[config.mk]
export PLATFORM = asap7
export DESIGN_NAME = xor_share_ctrl_flat
export DESIGN_NICKNAME = d
export VERILOG_FILES = /design/src/rtl/xor_share_ctrl_if.sv /design/src/rtl/xor_share_ctrl.sv /design/src/flat_wrapper.sv
export SDC_FILE = /design/constraint.sdc
export NUM_CORES = 1
export LEC_CHECK = 0
export ABC_AREA = 1
export CAP_MARGIN = 20
export CORE_ASPECT_RATIO = 1.1
export CORE_MARGIN = 1
export CORE_UTILIZATION = 55
export CORNER = BC
export DETAILED_ROUTE_END_ITERATION = 8
export DONT_BUFFER_PORTS = 1
export HOLD_SLACK_MARGIN = 6.0
export PLACE_DENSITY = 0.74
export SLEW_MARGIN = 10
export SYNTH_ARGS = -nofsm -noshare
export SYNTH_HDL_FRONTEND = slang
export SYNTH_SLANG_ARGS = --single-unit
[constraint.sdc]
# times in ps, capacitances in fF
create_clock -name clk -period 850 [get_ports clk]
set_input_delay 42.5 -clock clk [delete_from_list [all_inputs] [get_ports clk]]
set_output_delay 42.5 -clock clk [all_outputs]
set_load 2 [all_outputs]
[src/rtl/xor_share_ctrl_if.sv]
// Bundle of request/operand/grant/result signals shared by xor_share_ctrl.
// The op_cnt signal exists only when XOR_SHARE_CNT_EN is defined.
interface xor_share_ctrl_if #(
  parameter int unsigned WIDTH = 8
);
  logic [3:0]         req;
  logic [4*WIDTH-1:0] a_bus;
  logic [4*WIDTH-1:0] b_bus;
  logic [3:0]         gnt;
  logic [3:0]         done;
  logic [WIDTH-1:0]   x_out;
  logic               busy;
`ifdef XOR_SHARE_CNT_EN
  logic [15:0]        op_cnt;
`endif

  // Requester side: drives requests and operands, observes grant and result
  modport master (
    output req, a_bus, b_bus,
    input  gnt, done, x_out, busy
`ifdef XOR_SHARE_CNT_EN
    , input op_cnt
`endif
  );

  // Controller side
  modport slave (
    input  req, a_bus, b_bus,
    output gnt, done, x_out, busy
`ifdef XOR_SHARE_CNT_EN
    , output op_cnt
`endif
  );
endinterface

[src/rtl/xor_share_ctrl.sv]
// xor_share_ctrl: one WIDTH-bit XOR datapath shared by four requesters.
// Round-robin arbitration in IDLE, operands latched at grant, result
// registered in EXEC, one-cycle done pulse issued from RESP, grant held in
// RELEASE until the winner drops its request.
// Optional feature: define XOR_SHARE_CNT_EN to add the saturating 16-bit
// completed-operation counter (op_cnt).
module xor_share_ctrl #(
  parameter int unsigned WIDTH = 8
) (
  input  logic           clk,
  input  logic           rst,
  xor_share_ctrl_if.slave bus
);

  typedef enum logic [1:0] {
    IDLE    = 2'd0,
    EXEC    = 2'd1,
    RESP    = 2'd2,
    RELEASE = 2'd3
  } state_t;

  state_t           state_q;
  state_t           state_d;

  logic [1:0]       ptr_q;     // first requester examined by the next search
  logic [3:0]       gnt_q;
  logic [3:0]       done_q;
  logic [WIDTH-1:0] a_q;
  logic [WIDTH-1:0] b_q;
  logic [WIDTH-1:0] x_q;

  logic             found;
  logic [1:0]       cand;
  logic [1:0]       win_idx;
  logic [WIDTH-1:0] a_sel;
  logic [WIDTH-1:0] b_sel;

  logic             grant_ld;
  logic             result_ld;
  logic             done_set;
  logic             gnt_clr;

  // Round-robin search: first active request at or after ptr_q, wrapping 3->0
  always_comb begin
    found   = 1'b0;
    cand    = ptr_q;
    win_idx = ptr_q;
    for (int unsigned k = 0; k < 4; k++) begin
      cand = ptr_q + 2'(k);
      if (!found && bus.req[cand]) begin
        found   = 1'b1;
        win_idx = cand;
      end
    end
  end

  // Operand selection for the search winner
  always_comb begin
    a_sel = '0;
    b_sel = '0;
    for (int unsigned i = 0; i < 4; i++) begin
      if (win_idx == 2'(i)) begin
        a_sel = bus.a_bus[i*WIDTH +: WIDTH];
        b_sel = bus.b_bus[i*WIDTH +: WIDTH];
      end
    end
  end

  // FSM state register
  always_ff @(posedge clk) begin
    if (rst) begin
      state_q <= IDLE;
    end else begin
      state_q <= state_d;
    end
  end

  // FSM next-state and datapath control strobes
  always_comb begin
    state_d   = state_q;
    grant_ld  = 1'b0;
    result_ld = 1'b0;
    done_set  = 1'b0;
    gnt_clr   = 1'b0;
    unique case (state_q)
      IDLE: begin
        if (found) begin
          grant_ld = 1'b1;
          state_d  = EXEC;
        end
      end
      EXEC: begin
        result_ld = 1'b1;
        state_d   = RESP;
      end
      RESP: begin
        done_set = 1'b1;
        state_d  = RELEASE;
      end
      RELEASE: begin
        if ((bus.req & gnt_q) == 4'b0000) begin
          gnt_clr = 1'b1;
          state_d = IDLE;
        end
      end
      default: state_d = IDLE;
    endcase
  end

  // Grant, operand latches, result and done pulse; reset wins over everything
  always_ff @(posedge clk) begin
    if (rst) begin
      ptr_q  <= '0;
      gnt_q  <= '0;
      done_q <= '0;
      a_q    <= '0;
      b_q    <= '0;
      x_q    <= '0;
    end else begin
      done_q <= '0;
      if (grant_ld) begin
        gnt_q <= 4'b0001 << win_idx;
        a_q   <= a_sel;
        b_q   <= b_sel;
        ptr_q <= win_idx + 2'd1;
      end
      if (result_ld) begin
        x_q <= a_q ^ b_q;
      end
      if (done_set) begin
        done_q <= gnt_q;
      end
      if (gnt_clr) begin
        gnt_q <= '0;
      end
    end
  end

`ifdef XOR_SHARE_CNT_EN
  logic [15:0] cnt_q;

  // Completed-operation counter, one step per RESP cycle, saturating
  always_ff @(posedge clk) begin
    if (rst) begin
      cnt_q <= '0;
    end else if (state_q == RESP && cnt_q != 16'hFFFF) begin
      cnt_q <= cnt_q + 16'd1;
    end
  end

  assign bus.op_cnt = cnt_q;
`endif

  assign bus.gnt   = gnt_q;
  assign bus.done  = done_q;
  assign bus.x_out = x_q;
  assign bus.busy  = (state_q != IDLE);

endmodule
[src/flat_wrapper.sv]
// flat-port wrapper written by rule: the top's interface ports become plain ports
module xor_share_ctrl_flat 
#(
  parameter int unsigned WIDTH = 8
)
  (clk, rst, bus_req, bus_a_bus, bus_b_bus, bus_gnt, bus_done, bus_x_out, bus_busy);
  xor_share_ctrl_if #(.WIDTH(WIDTH)) bus_i ();
  input  logic clk;
  input  logic rst;
  input wire logic [$bits(bus_i.req)-1:0] bus_req;
  input wire logic [$bits(bus_i.a_bus)-1:0] bus_a_bus;
  input wire logic [$bits(bus_i.b_bus)-1:0] bus_b_bus;
  output wire logic [$bits(bus_i.gnt)-1:0] bus_gnt;
  output wire logic [$bits(bus_i.done)-1:0] bus_done;
  output wire logic [$bits(bus_i.x_out)-1:0] bus_x_out;
  output wire logic [$bits(bus_i.busy)-1:0] bus_busy;
  assign bus_i.req = bus_req;
  assign bus_i.a_bus = bus_a_bus;
  assign bus_i.b_bus = bus_b_bus;
  assign bus_gnt = bus_i.gnt;
  assign bus_done = bus_i.done;
  assign bus_x_out = bus_i.x_out;
  assign bus_busy = bus_i.busy;
  xor_share_ctrl #(.WIDTH(WIDTH)) u_core (.clk(clk), .rst(rst), .bus(bus_i));
endmodule
[asap7_excerpts/config.mk]
# From asap7/config.mk (excerpt)
# The design's config.mk overrides what is set with ?=.
export DONT_USE_CELLS          = *x1p*_ASAP7* *xp*_ASAP7*
export DONT_USE_CELLS          += SDF* ICG*
export IO_PLACER_H             ?= M4
export IO_PLACER_V             ?= M5
export PLACE_DENSITY ?= 0.60
export MIN_ROUTING_LAYER       ?= M2
export MIN_CLK_ROUTING_LAYER   ?= M4
export MAX_ROUTING_LAYER       ?= M7
[asap7_excerpts/tech.lef]
# From asap7/lef/asap7_tech_1x_201209.lef (excerpt)
LAYER M1
  TYPE ROUTING ;
  DIRECTION VERTICAL ;
  PITCH 0.036 ;
  WIDTH 0.018 ;
END M1
LAYER M2
  TYPE ROUTING ;
  DIRECTION HORIZONTAL ;
  WIDTH 0.018 ;
  PITCH 0.045 0.036 ;
END M2
LAYER M3
  TYPE ROUTING ;
  DIRECTION VERTICAL ;
  PITCH 0.036 ;
  WIDTH 0.018 ;
END M3
LAYER M4
  TYPE ROUTING ;
  DIRECTION HORIZONTAL ;
  PITCH 0.048 ;
  WIDTH 0.024 ;
END M4
LAYER M5
  TYPE ROUTING ;
  DIRECTION VERTICAL ;
  PITCH 0.048 ;
  WIDTH 0.024 ;
END M5
LAYER M6
  TYPE ROUTING ;
  DIRECTION HORIZONTAL ;
  PITCH 0.064 ;
  WIDTH 0.032 ;
END M6
LAYER M7
  TYPE ROUTING ;
  DIRECTION VERTICAL ;
  PITCH 0.064 ;
  WIDTH 0.032 ;
  TYPE ROUTING ;
  DIRECTION VERTICAL ;
END M7
# From asap7/lef/asap7sc7p5t_28_R_1x_220121a.lef (excerpt)
SITE asap7sc7p5t
  CLASS CORE ;
  SIZE 0.054 BY 0.270 ;
END asap7sc7p5t
[asap7_excerpts/setRC.tcl]
# From asap7/setRC.tcl (excerpt)
# Resistance in kohm and capacitance in fF, per um of wire. Final timing uses extracted values instead.
set_layer_rc -layer M2 -resistance 4.62311E-02 -capacitance 1.84542E-01
set_layer_rc -layer M3 -resistance 3.63251E-02 -capacitance 1.53955E-01
set_layer_rc -layer M4 -resistance 2.03083E-02 -capacitance 1.89434E-01
set_layer_rc -layer M5 -resistance 1.93005E-02 -capacitance 1.71593E-01
set_layer_rc -layer M6 -resistance 1.18619E-02 -capacitance 1.76146E-01
set_layer_rc -layer M7 -resistance 1.25311E-02 -capacitance 1.47030E-01
set_wire_rc -signal -resistance 3.23151E-02 -capacitance 1.73323E-01
set_wire_rc -clock -resistance 5.13971E-02 -capacitance 1.44549E-01
[asap7_excerpts/cells.lib]
/* Excerpt of the cell library that the flow read, with its values unchanged. Cells: for some kinds
   of gate, the type with the most instances after synthesis. It also covers part of the worst setup
   path after synthesis. Delay tables are given for some arcs of that path. Further tables are
   examples, with their first few index points only. Units and nominal conditions, the same in each
   file, are given once. Other cells, attributes and tables are omitted. */
/* asap7/lib/NLDM/asap7sc7p5t_AO_RVT_FF_nldm_211120.lib.gz */
library (asap7sc7p5t_AO_RVT_FF_nldm_211120) {
  delay_model : table_lookup;
  capacitive_load_unit (1,ff);
  leakage_power_unit : "1pW";
  time_unit : "1ps";
  voltage_unit : "1V";
  nom_temperature : 0;
  nom_voltage : 0.77;
  operating_conditions (PVT_0P77V_0C) {
    process : 1;
    temperature : 0;
    voltage : 0.77;
  }
  cell (AOI21x1_ASAP7_75t_R) {
    area : 0.11664;
    leakage_power () {
      value : 80.7926;
    }
    pin (Y) {
      direction : output;
      function : "(!A1 * !B) + (!A2 * !B)";
      max_capacitance : 23.04;
    }
    pin (A1) {
      direction : input;
      capacitance : 1.23979;
    }
    pin (A2) {
      direction : input;
      capacitance : 1.08977;
    }
    pin (B) {
      direction : input;
      capacitance : 1.24162;
    }
  }
}
/* asap7/lib/NLDM/asap7sc7p5t_INVBUF_RVT_FF_nldm_220122.lib.gz */
library (asap7sc7p5t_INVBUF_RVT_FF_nldm_211120) {
  cell (INVx1_ASAP7_75t_R) {
    area : 0.04374;
    leakage_power () {
      value : 32.6162;
    }
    pin (Y) {
      direction : output;
      function : "!A";
      max_capacitance : 46.08;
    }
    pin (A) {
      direction : input;
      capacitance : 0.683716;
    }
  }
}
/* asap7/lib/NLDM/asap7sc7p5t_SIMPLE_RVT_FF_nldm_211120.lib.gz */
library (asap7sc7p5t_SIMPLE_RVT_FF_nldm_250407) {
  lu_table_template (delay_template_7x7) {
    variable_1 : input_net_transition;
    variable_2 : total_output_net_capacitance;
  }
  cell (NOR2x1_ASAP7_75t_R) {
    area : 0.08748;
    cell_leakage_power : 45.8729;
    leakage_power () {
      value : 45.8729;
    }
    pin (Y) {
      direction : output;
      function : "(!A * !B)";
      max_capacitance : 46.08;
    }
    pin (A) {
      direction : input;
      capacitance : 1.08944;
    }
    pin (B) {
      direction : input;
      capacitance : 1.10419;
    }
  }
  cell (NOR3x1_ASAP7_75t_R) {
    area : 0.16038;
    pin (Y) {
      direction : output;
      function : "(!A * !B * !C)";
      max_capacitance : 46.08;
      timing () {
        related_pin : "A";
        timing_sense : negative_unate;
        timing_type : combinational;
        cell_fall (delay_template_7x7) {
          index_1 ("5, 10, 20, 40, 80, 160, 320");
          index_2 ("0.72, 1.44, 2.88, 5.76, 11.52, 23.04, 46.08");
          values ( \
            "6.64539, 8.54189, 12.102, 18.9359, 32.3683, 59.0519, 112.396", \
            "8.08031, 9.97993, 13.5747, 20.4699, 33.9674, 60.7125, 114.046", \
            "9.96783, 12.4951, 16.6124, 23.555, 37.1067, 63.9115, 117.284", \
            "12.5634, 15.8204, 21.1635, 29.624, 43.4832, 70.3211, 123.754", \
            "16.1523, 20.3551, 27.2455, 38.3558, 55.5617, 83.2563, 136.694", \
            "21.3003, 26.7882, 35.8164, 50.3136, 72.8311, 107.379, 162.692", \
            "28.6652, 35.8635, 47.7499, 66.5105, 96.0419, 141.553, 210.982" \
          );
        }
      }
    }
    pin (A) {
      direction : input;
      capacitance : 1.43523;
    }
    pin (B) {
      direction : input;
      capacitance : 1.39649;
    }
    pin (C) {
      direction : input;
      capacitance : 1.3572;
    }
  }
  cell (XOR2x2_ASAP7_75t_R) {
    area : 0.16038;
    pin (Y) {
      direction : output;
      function : "(A * !B) + (!A * B)";
      max_capacitance : 92.16;
      timing () {
        related_pin : "B";
        timing_sense : non_unate;
        timing_type : combinational;
        cell_rise (delay_template_7x7) {
          index_1 ("5, 10, 20, 40, 80, 160, 320");
          index_2 ("1.44, 2.88, 5.76, 11.52, 23.04, 46.08, 92.16");
          values ( \
            "23.7563, 26.3745, 30.8549, 38.8895, 54.2573, 84.6917, 145.422", \
            "25.3921, 28.0178, 32.4869, 40.5247, 55.8974, 86.3347, 147.082", \
            "28.3523, 30.9757, 35.4471, 43.4804, 58.8523, 89.293, 150.045", \
            "32.7811, 35.3928, 39.8584, 47.8967, 63.2699, 93.7107, 154.458", \
            "39.2371, 41.8523, 46.3264, 54.3679, 69.7531, 100.177, 160.907", \
            "48.7828, 51.403, 55.8866, 63.9474, 79.327, 109.777, 170.522", \
            "63.5591, 66.2051, 70.6985, 78.7952, 94.2042, 124.651, 185.44" \
          );
        }
      }
    }
    pin (A) {
      direction : input;
      capacitance : 0.995826;
    }
    pin (B) {
      direction : input;
      capacitance : 1.08174;
    }
  }
}
/* asap7/lib/NLDM/asap7sc7p5t_SEQ_RVT_FF_nldm_220123.lib */
library (asap7sc7p5t_SEQ_RVT_FF_nldm_220123) {
  power_lut_template (passive_power_template_7x1) {
    variable_1 : input_transition_time;
  }
  cell (DFFHQNx1_ASAP7_75t_R) {
    area : 0.2916;
    leakage_power () {
      value : 150.698;
    }
    pin (QN) {
      direction : output;
      function : "IQN";
      max_capacitance : 46.08;
    }
    pin (CLK) {
      direction : input;
      capacitance : 0.52201;
      internal_power () {
        when : "(!D * !QN)";
        fall_power (passive_power_template_7x1) {
          index_1 ("5, 10");
          values ( \
            "0.729938, 0.724046" \
          );
        }
      }
    }
    pin (D) {
      direction : input;
      capacitance : 0.62135;
    }
    ff (IQN,IQNN) {
      clocked_on : "CLK";
      next_state : "!D";
    }
  }
}
### After elaboration in Yosys (flattened, before gate mapping)

Cells that the tools add are included.

* flip-flop bits (word level): 36
* input bits: 70
* output and inout bits: 17

* add/subtract/negate cells: 4
* $lt $le $gt $ge: 4
* eq/ne operators: 8
* shift operators: 1
* multiplexer cells: 32
* bitwise operators: 3
* reduce and logical (&&, ||, !) cells: 13

Operators with widths (number)
* 8-bit two-way mux: 8
* 1-bit two-way mux: 14
* 2-bit by 3-bit < comparator with 1-bit output (second input constant): 4
* 2-bit two-way mux: 5
* 1-bit binary-select mux with 2-bit select: 4
* 2-bit == test (second input constant): 4
* 2-bit one-hot mux with 4 select lines: 1
* 8-bit bitwise XOR: 1
* 2-bit by 1-bit adder with 2-bit output (second input constant): 2
* 2-bit adder (second input constant): 2
* 4-bit AND: 1
* 2-bit by 1-bit == test with 1-bit output (second input constant): 2
* 2-bit zero test: 2
* 4-bit zero test: 1
* 2-bit by 1-bit inequality test with 1-bit output (second input constant): 2
* 2-bit OR reduction: 2
* 1-bit by 2-bit left shift with 4-bit output (first input constant): 1
* 1-bit logical AND: 3
* 1-bit zero test: 3
* 2-bit AND reduction: 1
* 2-bit nonzero test: 1
* 1-bit inverter: 1

### Depth between registers and ports, before layout

* depth in word-level cells: 17
* mapped depth: 15

### Worst setup path before layout

Ideal clock, no wire load.

* kind: register to register
* start point: register u_core.ptr_q[0]
* end point: register u_core.b_q[2]
* arrival time: 282.5 ps
* slack: 552.3 ps
* stages on the path, launching flop included: 14
* clock period less this slack: 297.7 ps
* path through: DFFHQNx1 BUFx6f XOR2x2 OAI21x1 NAND2x2 NOR3x2 NAND2x2 NOR2x2 AOI21x1 NAND2x2 BUFx6f NOR2x1 NOR3x1 AOI21x1

* word-level cells in the longest chain between the ends: 17
* elaborated cells between the ends (all ways): 34
* classes of those cells: add/sub (3); eq/ne (3); mux (21); reduce/logical (7)

RTL lines
* start, declared: RTL line xor_share_ctrl.sv:25 `logic [1:0] ptr_q;`
* start signal, assigned: RTL line xor_share_ctrl.sv:125 `ptr_q <= win_idx + 2'd1;`
* parallel branches: the longest is 17 deep, another holds 2-bit by 1-bit adder with 2-bit output
* end signal, assigned: RTL line xor_share_ctrl.sv:124 `b_q <= b_sel;`
* end, declared: RTL line xor_share_ctrl.sv:29 `logic [WIDTH-1:0] b_q;`

Several ways; the timed one is not identified. The select of a mux whose other input is x is not followed.
A chain may end at the register's enable or synchronous reset.

### Final worst setup path

* start point: register u_core.ptr_q[0]
* end point: register u_core.gnt_q[1], in the netlist u_core.bus.gnt[1]

* word-level cells in the longest chain between the ends: 14
* elaborated cells between the ends (all ways): 27
* classes of those cells: add/sub (3); shift (1); mux (17); reduce/logical (6)

RTL lines
* parallel branches: the longest is 14 deep, another holds 2-bit by 1-bit adder with 2-bit output
* end signal, assigned: RTL line xor_share_ctrl.sv:122 `gnt_q <= 4'b0001 << win_idx;`
* end, declared: RTL line xor_share_ctrl.sv:26 `logic [3:0] gnt_q;`

Several ways; the timed one is not identified. The select of a mux whose other input is x is not followed.

### Cells and area after synthesis, for the excerpt's cell types

Cells by type
* INVx1: number 80, total area 3.499 um^2
* NOR2x1: number 61, total area 5.336 um^2
* DFFHQNx1: number 36, total area 10.498 um^2
* AOI21x1: number 34, total area 3.966 um^2
* NOR3x1: number 15, total area 2.406 um^2
* XOR2x2: number 9, total area 1.443 um^2
* other types (23): number 136, total area 14.565 um^2
* total: number 371, total area 41.713 um^2

### Cell delays on the worst setup path before layout

Ideal clock, no wire load.

* kind: register to register
* launch clock arrival: 0.0 ps

Arc by arc
* DFFHQNx1: timing arc CLK -> QN, edge in and out rise -> rise, input slew 0.0 ps, load 1.33 fF, cell delay 35.1 ps, output arrival 35.1 ps
* BUFx6f: timing arc A -> Y, edge in and out rise -> rise, input slew 16.7 ps, load 10.68 fF, cell delay 18.6 ps, output arrival 53.7 ps
* XOR2x2: timing arc B -> Y, edge in and out rise -> rise, input slew 14.2 ps, load 6.48 fF, cell delay 34.8 ps, output arrival 88.5 ps
* OAI21x1: timing arc B -> Y, edge in and out rise -> fall, input slew 23.6 ps, load 2.04 fF, cell delay 13.8 ps, output arrival 102.3 ps
* NAND2x2: timing arc A -> Y, edge in and out fall -> rise, input slew 17.2 ps, load 7.93 fF, cell delay 20.7 ps, output arrival 123.0 ps
* NOR3x2: timing arc A -> Y, edge in and out rise -> fall, input slew 30.1 ps, load 3.30 fF, cell delay 15.2 ps, output arrival 138.1 ps
* NAND2x2: timing arc B -> Y, edge in and out fall -> rise, input slew 21.1 ps, load 7.01 fF, cell delay 19.4 ps, output arrival 157.6 ps
* NOR2x2: timing arc B -> Y, edge in and out rise -> fall, input slew 26.7 ps, load 5.00 fF, cell delay 16.0 ps, output arrival 173.6 ps
* AOI21x1: timing arc B -> Y, edge in and out fall -> rise, input slew 19.9 ps, load 12.71 fF, cell delay 42.8 ps, output arrival 216.4 ps
* NAND2x2: timing arc B -> Y, edge in and out rise -> fall, input slew 77.5 ps, load 3.53 fF, cell delay 16.3 ps, output arrival 232.7 ps
* BUFx6f: timing arc A -> Y, edge in and out fall -> fall, input slew 23.5 ps, load 9.57 fF, cell delay 20.7 ps, output arrival 253.4 ps
* NOR2x1: timing arc B -> Y, edge in and out fall -> rise, input slew 12.0 ps, load 1.44 fF, cell delay 9.9 ps, output arrival 263.3 ps
* NOR3x1: timing arc A -> Y, edge in and out rise -> fall, input slew 13.1 ps, load 1.09 fF, cell delay 9.7 ps, output arrival 273.0 ps
* AOI21x1: timing arc A2 -> Y, edge in and out fall -> rise, input slew 15.7 ps, load 0.62 fF, cell delay 9.5 ps, output arrival 282.5 ps

* arrival time: 282.5 ps
* data required time: 834.8 ps
* slack: 552.3 ps

==> summary.md <==
| Metric | Value |
|---|---|
| Worst vdd ir | 1.82 mV |
| I/O Buffers | 0 |
| Clk pwr share | 0.055 |
| Switching portion of total power | 0.502 |
| Required time worst endpoint | 877 ps |
| Initial Util | 0.567 |
| Clk buf depth | 2 |
| Layout Utilization | 0.582 |
| Relative slew slack | 0.551 |
| Worst setup path startpoint | u_core.ptr_q[0]$_SDFFE_PP0P_ |
| Hold_ws | 11.1 ps |
| Setup TNS | 0 ps |
| Critical path launch point type | flip-flop |
| Total Routed Length | 720 µm |
| Reg2Reg Depth | 9 |
| # diodes | 0 |
| Clock Latency Late Sink | 37 ps |
| Post-DR wirelength/cell | 1.66 µm |
| CP Max Fanout | 25 |
| Total vias in the final route | 2757 |
| Ratio of final minimum period to clock period | 0.473 |
| Routability cong. | 0.567 |
| Most frequent cells in the layout | INVx1 (80), NOR2x1 (61), DFFHQNx1 (36), AOI21x1 (34), NAND2x1 (31) |
| Fmax | 2480 MHz |
| Vias in the first global route | 2749 |
| RSZ-0062 raised after global routing | no |
| Internal | 0.245 mW |
| Fraction of layout cells with a size suffix above 1 | 0.163 |
| Initial drt markers | 72 |
| Synth Instances | 371 |
| Syn Area/Cell | 0.112 µm² |
| Worst r2r src | u_core.ptr_q[0]$_SDFFE_PP0P_ |
| Synth-to-Final Area Change | 2.76% |
| Largest net degree at the start of global routing | 26 |
| Core area | 73.6 µm² |
| Die W | 10.3 µm |
| Clk pin slew, worst setup/hold paths | 22 ps |
| Worst Setup EP | u_core.bus.gnt[1]$_SDFFE_PP0P_ |
| Root buf cell | BUFx2 |
| Pwr Density | 11500 nW/µm² |
| Total leakage power | 23.4 nW |
| FF+latch area | 10.5 µm² |
| Syn. warnings | 1 |
| Crit end category | flip-flop |
| Seq cells post-synth | 36 |
| Placed Cells | 424 |
| # hold bufs at CTS | 5 |
| Slack of the worst reg-to-reg path | 448 ps |
| Detailed placement HPWL | 596 µm |
| Vias per cell | 6.35 |
| Setup-failing EPs final | 0 |
| Slew @ Worst Pin | 144 ps |
| Yosys cell types | 29 |
| Crit path DAT | 430 ps |
| CTS tree | built |
| Sequential element share of the synthesized area | 0.252 |
| Final #Nets | 440 |
| Htree depth | 2 |
| Post-CTS Setup Inserts | 0 |
| # resized after CTS | 0 |
| First-pass GRT wire length | 1180 µm |
| Sequential share of power | 0.255 |
| Clk_skew | 2.52 ps |
| Tmin final | 402 ps |
| Row Count | 33 |
| CTS buffer count | 5 |
| Grt ovf | 0 |
| Combinational power share | 0.690 |
| Post-route antenna net violation count | 0 |
| Status | completed |
| Synth Cell Area | 41.7 µm² |
| RR Endpoint | u_core.bus.gnt[1]$_SDFFE_PP0P_ |
| Syn Nets | 441 |
| DRC Markers | 0 |
| Filler cell count in the final layout | 441 |
| Die Height | 11.1 µm |
| I/O Pins | 87 |
| Global Route Usage Sum | 0.0790 |
| Psw | 0.247 mW |
| Hold crit path type | in -> reg |
| Multi-input logic area | 26.1 µm² |
| First-pass detailed-route iteration total | 2 |
| DIE AREA | 115 µm² |
| Final Hold Vio Count | 0 |
| Max_cap viols | 0 |
| Final Power | 0.492 mW |
| Commonest non-fill, non-tap cell in the layout | INVx1 |
| Clk sinks | 36 |
| Max Transition Viols Final | 0 |
| Fin cells | 434 |
| Crit Path Category | reg -> reg |
-- state kept, by name, indices dropped and copies added, names as in the netlist --
signal and cells:
u_core.b_q 8, u_core.state_q 2, u_core.bus.done 4, u_core.a_q 8, u_core.ptr_q 2, u_core.bus.gnt 4
u_core.bus.x_out 8
-- worst max-delay path, stage by stage (launching register included) --
cell and delay (ps):
DFFHQNx1 97, XOR2x2 55, OAI21x1 15, NAND2x2 22, NOR3x2 16, NAND2x1 14, AND2x2 34, INVx1 67
OR4x2 49, AOI21x1 10
-- logic make-up (layout without fill, tap and decap cells) --
group / Yosys count / in the layout / share of synthesized area
buf+inv: 94 / 91 / 0.123
compound gates: 93 / 93 / 0.242
xor+xnor: 10 / 10 / 0.0384
simple gates: 138 / 138 / 0.345
flops: 36 / 36 / 0.252
-- metal layers --
metal | up-vias | wire [µm] | global-route usage
M6 | 0 | 0 | 0
M2 | 1416 | 270 | 0.162
M4 | 38 | 76 | 0.0398
M1 | 1153 | - | -
M3 | 150 | 333 | 0.155
M5 | 0 | 39 | 0.0291
M7 | - | 0 | 0
-- stage by stage --
| stage | setup slack, ps | cell area [µm²] |
|---|---|---|
| floorplan | 552 | 41.7 |
| global placement | 456 | 42.1 |
| detailed placement | 451 | 42.1 |
| CTS | 450 | 42.9 |
| global route | 436 | 42.9 |
| finish | 448 | 42.9 |
-- worst min path at each step --
stage                                    from                        endpoint  slack (ps)  cells past startpoint
3_3_place_gp                              rst    u_core.ptr_q[1]$_SDFFE_PP0P_          41                      1
5_1_grt                                   rst    u_core.ptr_q[1]$_SDFFE_PP0P_           9                      2
4_1_cts                                   rst      u_core.a_q[4]$_SDFFE_PP0P_           9                      2
2_1_floorplan  u_core.bus.gnt[0]$_SDFFE_PP0P_  u_core.bus.gnt[0]$_SDFFE_PP0P_          44                      2
6_report                                  rst      u_core.b_q[0]$_SDFFE_PP0P_          11                      2
3_5_place_dp                              rst    u_core.ptr_q[1]$_SDFFE_PP0P_          41                      1
-- power by group through the flow --
stage	clock [mW]	combinational (mW)	sequential, mW
after CTS	0.0275	0.342	0.126
after global routing	0.0294	0.357	0.127
after floorplan	0	0.338	0.121
final	0.0273	0.340	0.126
after detailed placement	0	0.340	0.129
after global placement	0	0.338	0.129
-- cell type report --
class,count,share of cell area
clock buffer,5,0.00850
multi-input combinational,241,0.608
sequential,36,0.245
tap,66,0.0449
timing repair buffer,5,0.00850
inverter,81,0.0850
-- cells in the mapped netlist --
library cell,n,area share
AND2x2,5,0.010
AND2x4,1,0.0035
AND3x1,8,0.017
AO21x1,20,0.042
AO221x1,1,0.0035
AO22x1,1,0.0031
AO32x1,1,0.0028
AOI21x1,34,0.095
BUFx2,4,0.0070
BUFx4,1,0.0024
BUFx4f,2,0.0056
BUFx6f,6,0.021
DFFHQNx1,36,0.25
INVx1,80,0.084
INVx8,1,0.0035
NAND2x1,31,0.065
NAND2x2,6,0.021
NAND3x1,7,0.027
NOR2x1,61,0.13
NOR2x2,1,0.0035
NOR3x1,15,0.058
NOR3x2,1,0.0070
OA211x2,8,0.022
OA21x2,16,0.039
OAI21x1,12,0.034
OR4x1,1,0.0024
OR4x2,1,0.0028
XNOR2x2,1,0.0038
XOR2x2,9,0.035
(Power assumes the default switching activity.)
